<file path="src/rtl/fir_to_float_pipe.sv">
// fir_to_float_pipe
// Converts the PPU fields-intermediate form (sign, signed total exponent,
// normalised 1.frac) into an IEEE-754 binary float of width 1+E+M.
// Uses round-to-nearest-even. Overflow saturates to infinity. Underflow
// produces subnormals, or signed zero when FTZ=1. NaR and zero have their own
// encodings, and the block drives the IEEE status flags.
// The pipeline has 1..3 register stages and a single global stall: every
// stage advances when the output is empty or is being consumed.

module fir_to_float_pipe #(
  parameter int TE_BITS         = 10,
  parameter int MANT_SIZE       = 28,
  parameter int FLOAT_EXP_SIZE  = 8,
  parameter int FLOAT_MANT_SIZE = 23,
  parameter int FSIZE           = 1 + FLOAT_EXP_SIZE + FLOAT_MANT_SIZE,
  parameter int STAGES          = 2,
  parameter bit FTZ             = 1'b0
) (
  input  logic                 clk,
  input  logic                 rst,
  input  logic                 in_valid_i,
  output logic                 in_ready_o,
  input  logic                 sign_i,
  input  logic [TE_BITS-1:0]   te_i,
  input  logic [MANT_SIZE-1:0] frac_i,
  input  logic                 is_zero_i,
  input  logic                 is_nar_i,
  output logic                 out_valid_o,
  input  logic                 out_ready_i,
  output logic [FSIZE-1:0]     float_o,
  output logic                 inexact_o,
  output logic                 overflow_o,
  output logic                 underflow_o
);

  localparam int E   = FLOAT_EXP_SIZE;
  localparam int M   = FLOAT_MANT_SIZE;
  // Biased-exponent width: room for the sign and one rounding carry
  localparam int BEW = ((TE_BITS > E) ? TE_BITS : E) + 2;
  localparam int EW1 = BEW + 1;
  // Alignment window: hidden+mantissa on top, then guard, then sticky bits,
  // padded below so a saturated shift never loses a set bit
  localparam int TW  = MANT_SIZE + M + 2;
  localparam int SHW = $clog2(M + 3);

  localparam int BIAS_I    = (1 << (E - 1)) - 1;
  localparam int EXP_INF_I = (1 << E) - 1;

  localparam logic [BEW-1:0] BIAS_BE = BEW'(BIAS_I);
  localparam logic [BEW-1:0] ZERO_BE = BEW'(0);
  localparam logic [BEW-1:0] ONE_BE  = BEW'(1);
  localparam logic [BEW-1:0] SAT_BE  = BEW'(M + 2);
  localparam logic [SHW-1:0] SAT_SH  = SHW'(M + 2);
  localparam logic [EW1-1:0] EXP_INF = EW1'(EXP_INF_I);

  // Illegal parameter combinations stop elaboration
  if (FSIZE != 1 + FLOAT_EXP_SIZE + FLOAT_MANT_SIZE) begin : g_bad_fsize
    $error("fir_to_float_pipe: FSIZE must equal 1+FLOAT_EXP_SIZE+FLOAT_MANT_SIZE");
  end
  if (STAGES < 1 || STAGES > 3) begin : g_bad_stages
    $error("fir_to_float_pipe: STAGES must be 1, 2 or 3");
  end

  typedef struct packed {
    logic           nar;
    logic           zero;
    logic           sign;
    logic [BEW-1:0] be;
    logic [MANT_SIZE-1:0] frac;
  } dec_t;

  typedef struct packed {
    logic         nar;
    logic         zero;
    logic         sign;
    logic [E-1:0] exp;
    logic [M-1:0] mant;
    logic         inexact;
    logic         overflow;
    logic         underflow;
  } rnd_t;

  // Decode: special detection (NaR wins over zero) and the biased exponent
  function automatic dec_t decode_f(input logic s, input logic [TE_BITS-1:0] te,
                                    input logic [MANT_SIZE-1:0] fr,
                                    input logic z, input logic n);
    dec_t d;
    d.nar  = n;
    d.zero = z & ~n;
    d.sign = s;
    d.be   = {{(BEW - TE_BITS){te[TE_BITS-1]}}, te} + BIAS_BE;
    d.frac = fr;
    return d;
  endfunction

  // Align/round: a single right shift serves both ranges. Normals use a shift
  // of 0. Subnormals use a shift of 1-be, saturated at M+2. RNE is then applied
  // on (lsb, guard, sticky).
  function automatic rnd_t round_f(input dec_t d);
    rnd_t r;
    logic [TW-1:0]  t_v;
    logic [TW-1:0]  sh_v;
    logic [BEW-1:0] dist_v;
    logic [SHW-1:0] amt_v;
    logic [M+1:0]   sum_v;
    logic [EW1-1:0] exp_v;
    logic           tiny_v;
    logic           guard_v;
    logic           sticky_v;
    logic           up_v;
    tiny_v = d.be[BEW-1] | (d.be == ZERO_BE);
    dist_v = ONE_BE - d.be;
    if (!tiny_v) begin
      amt_v = {SHW{1'b0}};
    end else if (dist_v > SAT_BE) begin
      amt_v = SAT_SH;
    end else begin
      amt_v = dist_v[SHW-1:0];
    end
    t_v      = {d.frac, {(M + 2){1'b0}}};
    sh_v     = t_v >> amt_v;
    guard_v  = sh_v[MANT_SIZE];
    sticky_v = |sh_v[MANT_SIZE-1:0];
    up_v     = guard_v & (sh_v[MANT_SIZE+1] | sticky_v);
    // Bit M is the hidden position; bit M+1 catches a normal's rounding carry
    sum_v    = {1'b0, sh_v[TW-1 -: M+1]} + {{(M + 1){1'b0}}, up_v};
    if (tiny_v) begin
      exp_v = {{(EW1 - 1){1'b0}}, sum_v[M]};
    end else begin
      exp_v = {1'b0, d.be} + {{(EW1 - 1){1'b0}}, sum_v[M+1]};
    end
    r.nar  = d.nar;
    r.zero = d.zero;
    r.sign = d.sign;
    if (tiny_v && FTZ) begin
      r.exp       = {E{1'b0}};
      r.mant      = {M{1'b0}};
      r.inexact   = 1'b1;
      r.overflow  = 1'b0;
      r.underflow = 1'b1;
    end else if (exp_v >= EXP_INF) begin
      r.exp       = {E{1'b1}};
      r.mant      = {M{1'b0}};
      r.inexact   = 1'b1;
      r.overflow  = 1'b1;
      r.underflow = 1'b0;
    end else begin
      r.exp       = exp_v[E-1:0];
      r.mant      = sum_v[M-1:0];
      r.inexact   = guard_v | sticky_v;
      r.overflow  = 1'b0;
      r.underflow = tiny_v & (guard_v | sticky_v);
    end
    return r;
  endfunction

  // Pack: final float word plus {inexact, overflow, underflow}
  function automatic logic [FSIZE+2:0] pack_f(input rnd_t r);
    logic [FSIZE+2:0] w;
    if (r.nar) begin
      w = {1'b0, {E{1'b1}}, 1'b1, {(M - 1){1'b0}}, 3'b000};
    end else if (r.zero) begin
      w = {(FSIZE + 3){1'b0}};
    end else begin
      w = {r.sign, r.exp, r.mant, r.inexact, r.overflow, r.underflow};
    end
    return w;
  endfunction

  logic             advance_s;
  dec_t             dec_s;
  dec_t             s2_in_s;
  logic             s2_in_v_s;
  rnd_t             rnd_s;
  rnd_t             s3_in_s;
  logic             s3_in_v_s;
  logic [FSIZE+2:0] pack_s;

  assign advance_s  = ~out_valid_o | out_ready_i;
  assign in_ready_o = advance_s;
  assign dec_s      = decode_f(sign_i, te_i, frac_i, is_zero_i, is_nar_i);

  if (STAGES >= 2) begin : g_s1_reg
    dec_t s1_r;
    logic s1_v_r;
    // Decode-stage register: shifts on advance, a bubble enters as valid=0
    always_ff @(posedge clk) begin
      if (rst) begin
        s1_v_r <= 1'b0;
      end else if (advance_s) begin
        s1_v_r <= in_valid_i;
        s1_r   <= dec_s;
      end
    end
    assign s2_in_s   = s1_r;
    assign s2_in_v_s = s1_v_r;
  end else begin : g_s1_comb
    assign s2_in_s   = dec_s;
    assign s2_in_v_s = in_valid_i;
  end

  assign rnd_s = round_f(s2_in_s);

  if (STAGES == 3) begin : g_s2_reg
    rnd_t s2_r;
    logic s2_v_r;
    // Round-stage register: shifts on advance together with the other stages
    always_ff @(posedge clk) begin
      if (rst) begin
        s2_v_r <= 1'b0;
      end else if (advance_s) begin
        s2_v_r <= s2_in_v_s;
        s2_r   <= rnd_s;
      end
    end
    assign s3_in_s   = s2_r;
    assign s3_in_v_s = s2_v_r;
  end else begin : g_s2_comb
    assign s3_in_s   = rnd_s;
    assign s3_in_v_s = s2_in_v_s;
  end

  assign pack_s = pack_f(s3_in_s);

  // Output register: holds the result and flags steady while stalled
  always_ff @(posedge clk) begin
    if (rst) begin
      out_valid_o <= 1'b0;
      float_o     <= {FSIZE{1'b0}};
      inexact_o   <= 1'b0;
      overflow_o  <= 1'b0;
      underflow_o <= 1'b0;
    end else if (advance_s) begin
      out_valid_o <= s3_in_v_s;
      {float_o, inexact_o, overflow_o, underflow_o} <= pack_s;
    end
  end

endmodule

</file>
<file path="config.mk">
export PLATFORM = ihp-sg13g2
export DESIGN_NAME = fir_to_float_pipe
export DESIGN_NICKNAME = d
export VERILOG_FILES = /design/src/rtl/fir_to_float_pipe.sv
export SDC_FILE = /design/constraint.sdc
export NUM_CORES = 1
export LEC_CHECK = 0
export ABC_CLOCK_PERIOD_IN_PS = 2850
export BUFFER_PORTS_ARGS = -buffer_cell sg13g2_buf_2
export CAP_MARGIN = 20
export CORE_MARGIN = 22
export CORE_UTILIZATION = 56
export CTS_CLUSTER_SIZE = 5
export DETAILED_ROUTE_END_ITERATION = 7
export PLACE_DENSITY = 0.9
export SLEW_MARGIN = 40
export SYNTH_ARGS = -nofsm -noshare
export SYNTH_HDL_FRONTEND = slang
export SYNTH_SLANG_ARGS = --single-unit
</file>
<file path="constraint.sdc">
create_clock -name clk -period 2.85 [get_ports clk]
set_clock_uncertainty 0.2 [all_clocks]
set_input_delay 0.57 -clock clk [delete_from_list [all_inputs] [get_ports clk]]
set_output_delay 0.57 -clock clk [all_outputs]
set_load 0.02 [all_outputs]
</file>
==> flow_summary.yaml, run 1 <==
status:
  status: "finished with violations"
  failed_checks: "max-fanout violations, negative setup slack"
global_routing:
  antenna_found_initial: 0
  grt_pass1_wl_mm: 56.5
  grt_max_degree: 17
  grt_pass1_vias: 8403
  overflow: 0
  track_usage_pct: 12.5
logic_synthesis:
  synth-compound-area-share_pct: 17.4
  synth_comb_area_leader: "simple AND/OR/NAND/NOR gates"
  synth_cell_types: 37
  yosysTopAreaCell: "dfrbpq_1"
  synth_mux_area_share_pct: 11.4
  ys_seq_area_share_pct: 29.1
  avgSynthCellArea_sq_um: 13.6
  ys_ff_latch: 79
  netlist_top_cells_area: "dfrbpq_1 29%, mux2_1 9.7%, o21ai_1 7.0%, nand2_1 6.5%, buf_1 4.0%"
  synth-simple-area-share_pct: 29.8
  synth_top_area_share_pct: 29.1
  yosys_warnings: 1
  synthCells: 980
  synth_flop_cell: "dfrbpq_1"
  syn-cell-area_sq_um: 13300
  synth_xor_area_share_pct: 2.73
worst_setup_path:
  end_kind: "flip-flop"
  cp_cell_sequence: "nand4_1 -> buf_2 -> nor4_2 -> buf_2 -> buf_1 -> buf_4 -> mux2_1 -> nor3_1 -> buf_1 -> o21ai_1 -> a221oi_1 -> a22oi_1 -> buf_1 -> buf_1 -> buf_1 -> buf_1 -> buf_1 -> buf_1 -> buf_1 -> buf_1 -> buf_1 -> buf_1 -> o21ai_1 -> o21ai_1"
  crit_arrival_ps: 3100
  cp_slowest_cell: "a221oi_1"
  reg2regPathDepth: 24
  worst-setup-path-type: "flip-flop to flip-flop"
  startpoint_type: "flip-flop"
  crit_family: "buffers and inverters"
  max_stage_delay_ps: 240
  cp_common_cell: "buf_1"
  cp-startpoint: "g_s1_reg.s1_r[37]"
  crit_end: "float_o[1]"
  timing.rr.start: "g_s1_reg.s1_r[37]"
  rr_endpoint: "float_o[1]"
  cp_max_fo: 8
  path_buf_inv: 15
  r2r_slack_ps: -260
  cp_num_cells: 24
  crit_required_ps: 2840
drt:
  routedWlPerCell_microns: 29.2
  viasPerCell: 6.85
  drc: 0
  wirelength_mm: 39.7
  detail-route-antenna-nets: 0
  drt_iter0_markers: 1095
  drt_pre_antenna_iters: 5
  dr_total_vias: 9304
timing:
  rsz0062_at_grt: "true"
  period_minus_slack_ps: 3110
  hold_viol_final: 0
  finalMaxSlewViolations: 0
  slew_headroom_pct: 84.3
  fmaxAchievable_mhz: 322
  drv_fanout: 1
  finalSetupViolations: 33
  worst_slew_pin_slew_ps: 394
  finalWorstSetupSlack_ps: -257
  fin_crit_sh_pct: 109
final_layout:
  diodes: 0
  syn2layout_area_growth_pct: 29.2
  drive_gt1_share_pct: 16.9
  final_cell_area_sq_um: 17200
  final_cell_mix: "233 x buf_1, 137 x buf_2, 115 x nand2_1"
  nFillCells: 1002
  num-nets-final: 1404
  layout_commonest_cell: "buf_1"
cts:
  cts_buffers: 17
  clk_latency_ps: 300
  clockRootBuffer: "buf_8"
  htreeDepth: 4
  clk_pin_slew_worst_paths_ps: 30
  cts_buffer_depth: 2
  tritoncts: "done"
  clkSinkCount: 79
worst_hold_path:
  min_path_type: "flip-flop to flip-flop"
floorplan:
  ioPinCount: 82
  dieArea_sq_um: 39200
  coreArea_sq_um: 23200
  core.rowCount: 40
  die_h_microns: 198
  start_util_pct: 57.2
  tapCellCount: 0
  die_w_microns: 198
power_and_ir_drop:
  powerDensity_nw_per_um2: 238
  vdd_drop_max_mv: 10.2
  p_leak_nw: 507
place:
  io_buffers: 81
  pre_cts_slack_ps: -214
  dpl-instance-area_sq_um: 15500
  dp.final_hpwl_mm: 29.3
  gp_congestion: 0.657
run:
  drv_cap: 0
==> power by group <==
group / switching [mW] / total [mW] / internal, mW
Combinational: 0.681 / 1.16 / 0.480
Sequential: 0.0776 / 1.71 / 1.63
Clock: 0.383 / 1.22 / 0.841
==> synth_stat cells (6+ instances only) <==
library cell / number
mux4_1: 6
a21oi_1: 56
xnor2_1: 14
a22oi_1: 22
or4_1: 12
or2_1: 9
nand2b_1: 13
nand2_1: 119
nor4_1: 22
and4_1: 11
nor3_1: 33
dfrbpq_1: 79
buf_8: 9
and2_1: 29
nand3_1: 35
buf_4: 10
buf_2: 21
and3_1: 14
buf_1: 73
o21ai_1: 103
nor2b_1: 15
a221oi_1: 31
a21o_1: 13
inv_1: 34
mux2_1: 71
xor2_1: 11
or3_1: 6
nand4_1: 31
nor2_1: 56
==> state kept, by name, indices dropped and copies added (netlist names) <==
register / cells
overflow_o: 1
inexact_o: 1
underflow_o: 1
float_o: 32
out_valid_o: 1
g_s1_reg.s1_v_r: 1
g_s1_reg.s1_r: 42
==> how the worst min path moves through the flow <==
stage	slack, ps	end	start	cells past startpoint
2_1_floorplan	70	out_valid_o	g_s1_reg.s1_v_r	2
3_3_place_gp	70	float_o[14]	float_o[14]	2
3_5_place_dp	80	float_o[9]	float_o[9]	2
4_1_cts	80	float_o[9]	float_o[9]	2
5_1_grt	100	float_o[9]	float_o[9]	2
6_report	80	float_o[9]	float_o[9]	2
==> cell type report <==
class	count	area, sq um	area share, %
clock inverters	1	5.44	0.0317
flip-flops and latches	79	3880	22.6
inverters	34	185	1.08
clock buffers	17	749	4.36
tie cells	79	573	3.34
multi-input cells	753	8350	48.6
repair buffers	395	3430	20.0
==> metal layers <==
layer   track usage (%)  vias to the layer above  routed length (microns)
Metal5            0.267                        -                      666
Metal4             2.52                      101                     6570
Metal3             18.4                      947                    15400
Metal2             30.4                     4005                    17000
Metal1                -                     4251                        -
==> metrics by stage <==
| stage | TNS [ps] | hold WS, ps | instances | power [mW] | utilization, % |
|---|---|---|---|---|---|
| CTS | -9.15 | 84.4 | 1304 | 3.98 | 70.9 |
| detailed placement | -3110 | 75.6 | 1262 | 2.72 | 66.6 |
| global placement | -746 | 74.2 | 1262 | 2.69 | 66.6 |
| finish | -5380 | 81.7 | 1358 | 4.09 | 73.9 |
| floorplan | 0 | 70.1 | 1058 | 2.38 | - |
| global route | -9700 | 96.9 | 1358 | 4.23 | 73.9 |
==> kinds of logic (layout without fill, tap and decap cells) <==
kind of cell | Yosys count | count (layout)
multiplexers | 77 | 77
XOR/XNOR | 25 | 25
flip-flops | 79 | 79
AO/OA/AOI/OAI | 226 | 226
AND/OR/NAND/NOR | 425 | 425
buffers and inverters | 147 | 447
other | 1 | 79
==> tightest hold or removal path: cells and delay by family (launching register included) <==
family,cells,cell delay [ps]
AO/OA/AOI/OAI,1,40
AND/OR/NAND/NOR,1,40
flip-flops,1,170
==> timing repair <==
item / in CTS / in global routing
gates resized for setup: 11 / 57
hold buffers: 0 / 0
pin swaps: 17 / 63
endpoints found under the hold margin: 0 / 0
setup buffers: 24 / 55
setup endpoints to repair: 34 / 34
gates cloned: 0 / 0
(Power assumes the default switching activity.)
==> inputs of run 2 (changes only) <==
- ABC_AREA: not set -> 1
- CORE_UTILIZATION: 56 -> 55
- CTS_BUF_LIST: not set -> sg13g2_buf_4
- REMOVE_ABC_BUFFERS: not set -> 1
==> run 2 against run 1 <==
The run still ends with max-fanout violations, negative setup slack unresolved; cell count is 11% higher; area after synthesis decreased by 18%; hold slack better by 22 ps; setup slack got worse by 1600 ps; utilization increased by 9.1 points; via count rose by 4.2%; die area down 13%; combinational power is 17% higher; synthesized cell count shrank 11%; count of clock-buffer cells in the layout did not move; critical endpoint is now float_o[21]; largest cell class unchanged.
==> flow_summary.yaml, run 2 <==
worst_setup_path:
  crit_family: "simple AND/OR/NAND/NOR gates"
  max_stage_delay_ps: 210
  crit_arrival_ps: 4650
  worst-setup-path-type: "flip-flop to flip-flop"
  cp_slowest_cell: "nand4_1"
  cp_common_cell: "nand2_2"
  path_buf_inv: 12
  end_kind: "flip-flop"
  cp_max_fo: 6
  startpoint_type: "flip-flop"
  crit_required_ps: 2830
timing:
  finalMaxSlewViolations: 0
  hold_viol_final: 0
  rsz0062_at_grt: "true"
  finalWorstSetupSlack_ps: -1820
  fin_crit_sh_pct: 164
  finalSetupViolations: 34
  slew_headroom_pct: 76.9
  fmaxAchievable_mhz: 214
  drv_fanout: 1
  worst_slew_pin_slew_ps: 578
  period_minus_slack_ps: 4670
  setup_tns_ps: -58850
place:
  dpl-instance-area_sq_um: 13900
  pre_cts_slack_ps: -1240
  io_buffers: 81
  dp.final_hpwl_mm: 20.3
  gp_congestion: 0.499
logic_synthesis:
  synth_top_area_share_pct: 35.4
  synth_xor_area_share_pct: 1.59
  synth-simple-area-share_pct: 37.8
  ys_seq_area_share_pct: 35.4
  yosys_warnings: 1
  netlist_top_cells_area: "dfrbpq_1 35%, nand2_1 15%, nand3_1 8.0%, o21ai_1 5.6%, a21oi_1 5.2%"
  synth_cell_types: 34
  synth_commonest_cells: "224 x nand2_1, 97 x nand3_1, 85 x inv_1"
  yosysTopAreaCell: "dfrbpq_1"
  avgSynthCellArea_sq_um: 12.5
  ys_ff_latch: 79
  synth_mux_area_share_pct: 1.16
  yosysMostFrequentCell: "nand2_1"
  synth_flop_cell: "dfrbpq_1"
  synth_comb_area_leader: "simple AND/OR/NAND/NOR gates"
  syn-cell-area_sq_um: 10900
  synth-compound-area-share_pct: 12.0
  synthCells: 872
run:
  drv_cap: 0
power_and_ir_drop:
  powerDensity_nw_per_um2: 215
  internal_power_mw: 2.37
  power_switching_mw: 1.15
  design_power_total_mw: 3.52
  seq_power_share_pct: 46.6
  vdd_drop_max_mv: 5.90
  comb_power_share_pct: 38.6
  p_leak_nw: 365
  p_sw_share_pct: 32.8
  p_clk_share_pct: 14.8
floorplan:
  die_w_microns: 185
  ioPinCount: 82
  die_h_microns: 185
  dieArea_sq_um: 34200
  tapCellCount: 0
  start_util_pct: 55.6
  coreArea_sq_um: 19700
  core.rowCount: 37
final_layout:
  final_cell_area_sq_um: 16300
  layout_commonest_cell: "buf_1"
  nFillCells: 609
  largest_reg_flops: 42
  multi_input_area_sq_um: 6110
  regMostFlops: "g_s1_reg.s1_r"
  diodes: 0
  drive_gt1_share_pct: 20.7
  final-seq-area_sq_um: 3870
  fin_util_pct: 83.1
  syn2layout_area_growth_pct: 49.4
  reg_top3: "g_s1_reg.s1_r (42), float_o (32)"
  num-nets-final: 1550
  final_cell_mix: "433 x buf_1, 168 x nand2_1, 123 x buf_2"
status:
  status: "finished with violations"
  failed_checks: "max-fanout violations, negative setup slack"
global_routing:
  track_usage_pct: 14.3
  antenna_found_initial: 0
  grt_pass1_wl_mm: 55.7
  overflow: 0
  grt_pass1_vias: 8449
  grt_max_degree: 17
drt:
  dr_total_vias: 9692
  viasPerCell: 6.44
  drt_iter0_markers: 1239
  drc: 0
  wirelength_mm: 40.9
  drt_pre_antenna_iters: 5
  routedWlPerCell_microns: 27.2
  detail-route-antenna-nets: 0
cts:
  clk_pin_slew_worst_paths_ps: 50
  clockRootBuffer: "buf_4"
  cts_hold_buf: 0
  cts_buffer_depth: 2
  tritoncts: "done"
  cts_buffers: 17
  clk_latency_ps: 310
  htreeDepth: 4
  clkSinkCount: 79
worst_hold_path:
  min_path_type: "flip-flop to flip-flop"
run 2: changes by cell type in the layout (fill, tap and decap cells not counted), moves of 21 or more:
cell and delta:
buf_1 +200, nand2_2 +72, mux2_1 -63, nand3_1 +62, nand2_1 +53, inv_1 +47, o21ai_1 -35, a221oi_1 -30
and2_1 -22, nor3_1 -21
run 2: power by group through the flow:
stage / sequential, mW / combinational [mW] / clock (mW)
global placement: 1.65 / 0.850 / 0
detailed placement: 1.65 / 0.881 / 0
CTS: 1.63 / 1.08 / 0.499
global route: 1.64 / 1.42 / 0.561
floorplan: 1.66 / 0.473 / 0
finish: 1.64 / 1.36 / 0.522
run 2: worst paths after layout:
path | startpoint | endpoint | slack (ps) | depth (start not counted)
worst min-delay path | g_s1_reg.s1_v_r | g_s1_reg.s1_v_r | 100 | 2
worst max register to register | g_s1_reg.s1_r[30] | float_o[21] | -1820 | 41
worst max-delay path | g_s1_reg.s1_r[30] | float_o[21] | -1820 | 41
worst min register to register | g_s1_reg.s1_v_r | g_s1_reg.s1_v_r | 100 | 2
run 2: kinds of logic after synthesis:
kind of cell | after synthesis
other cells | 1
simple gates | 490
compound gates | 141
buf+inv | 142
xor+xnor | 12
flops | 79
mux | 7
run 2: tightest hold or removal path: stages, from the launching register on:
cell      delay, ps
dfrbpq_1        180
inv_1            40
a21oi_1          50
run 2: repair_timing:
item | in CTS | in global routing
setup buffers | 196 | 50
hold endpoints to repair | 0 | 0
pin swaps | 36 | 76
resized for setup | 66 | 74
setup endpoints to repair | 34 | 34
run 2: per-layer routing:
metal	GRT usage (%)	wire [microns]	vias to the layer above
Metal4	5.59	9370	94
Metal2	37.0	17000	4250
Metal3	17.6	14200	1230
Metal1	-	-	4118
Metal5	0	290	-
run 2: through the flow:
| stage | hold WS (ps) | std cells |
|---|---|---|
| after floorplan | 69.6 | 897 |
| after global placement | 80.1 | 1273 |
| after detailed placement | 92.2 | 1274 |
| after CTS | 106 | 1481 |
| after global routing | 128 | 1504 |
| final | 103 | 1504 |
run 2: layout make-up:
class,count,share of cell area [%]
Clock buffer,17,1.51
Clock inverter,1,0.0333
Inverter,89,3.12
Multi-Input combinational cell,650,37.4
Sequential cell,79,23.7
Tie cell,79,3.51
Timing Repair Buffer,589,30.7
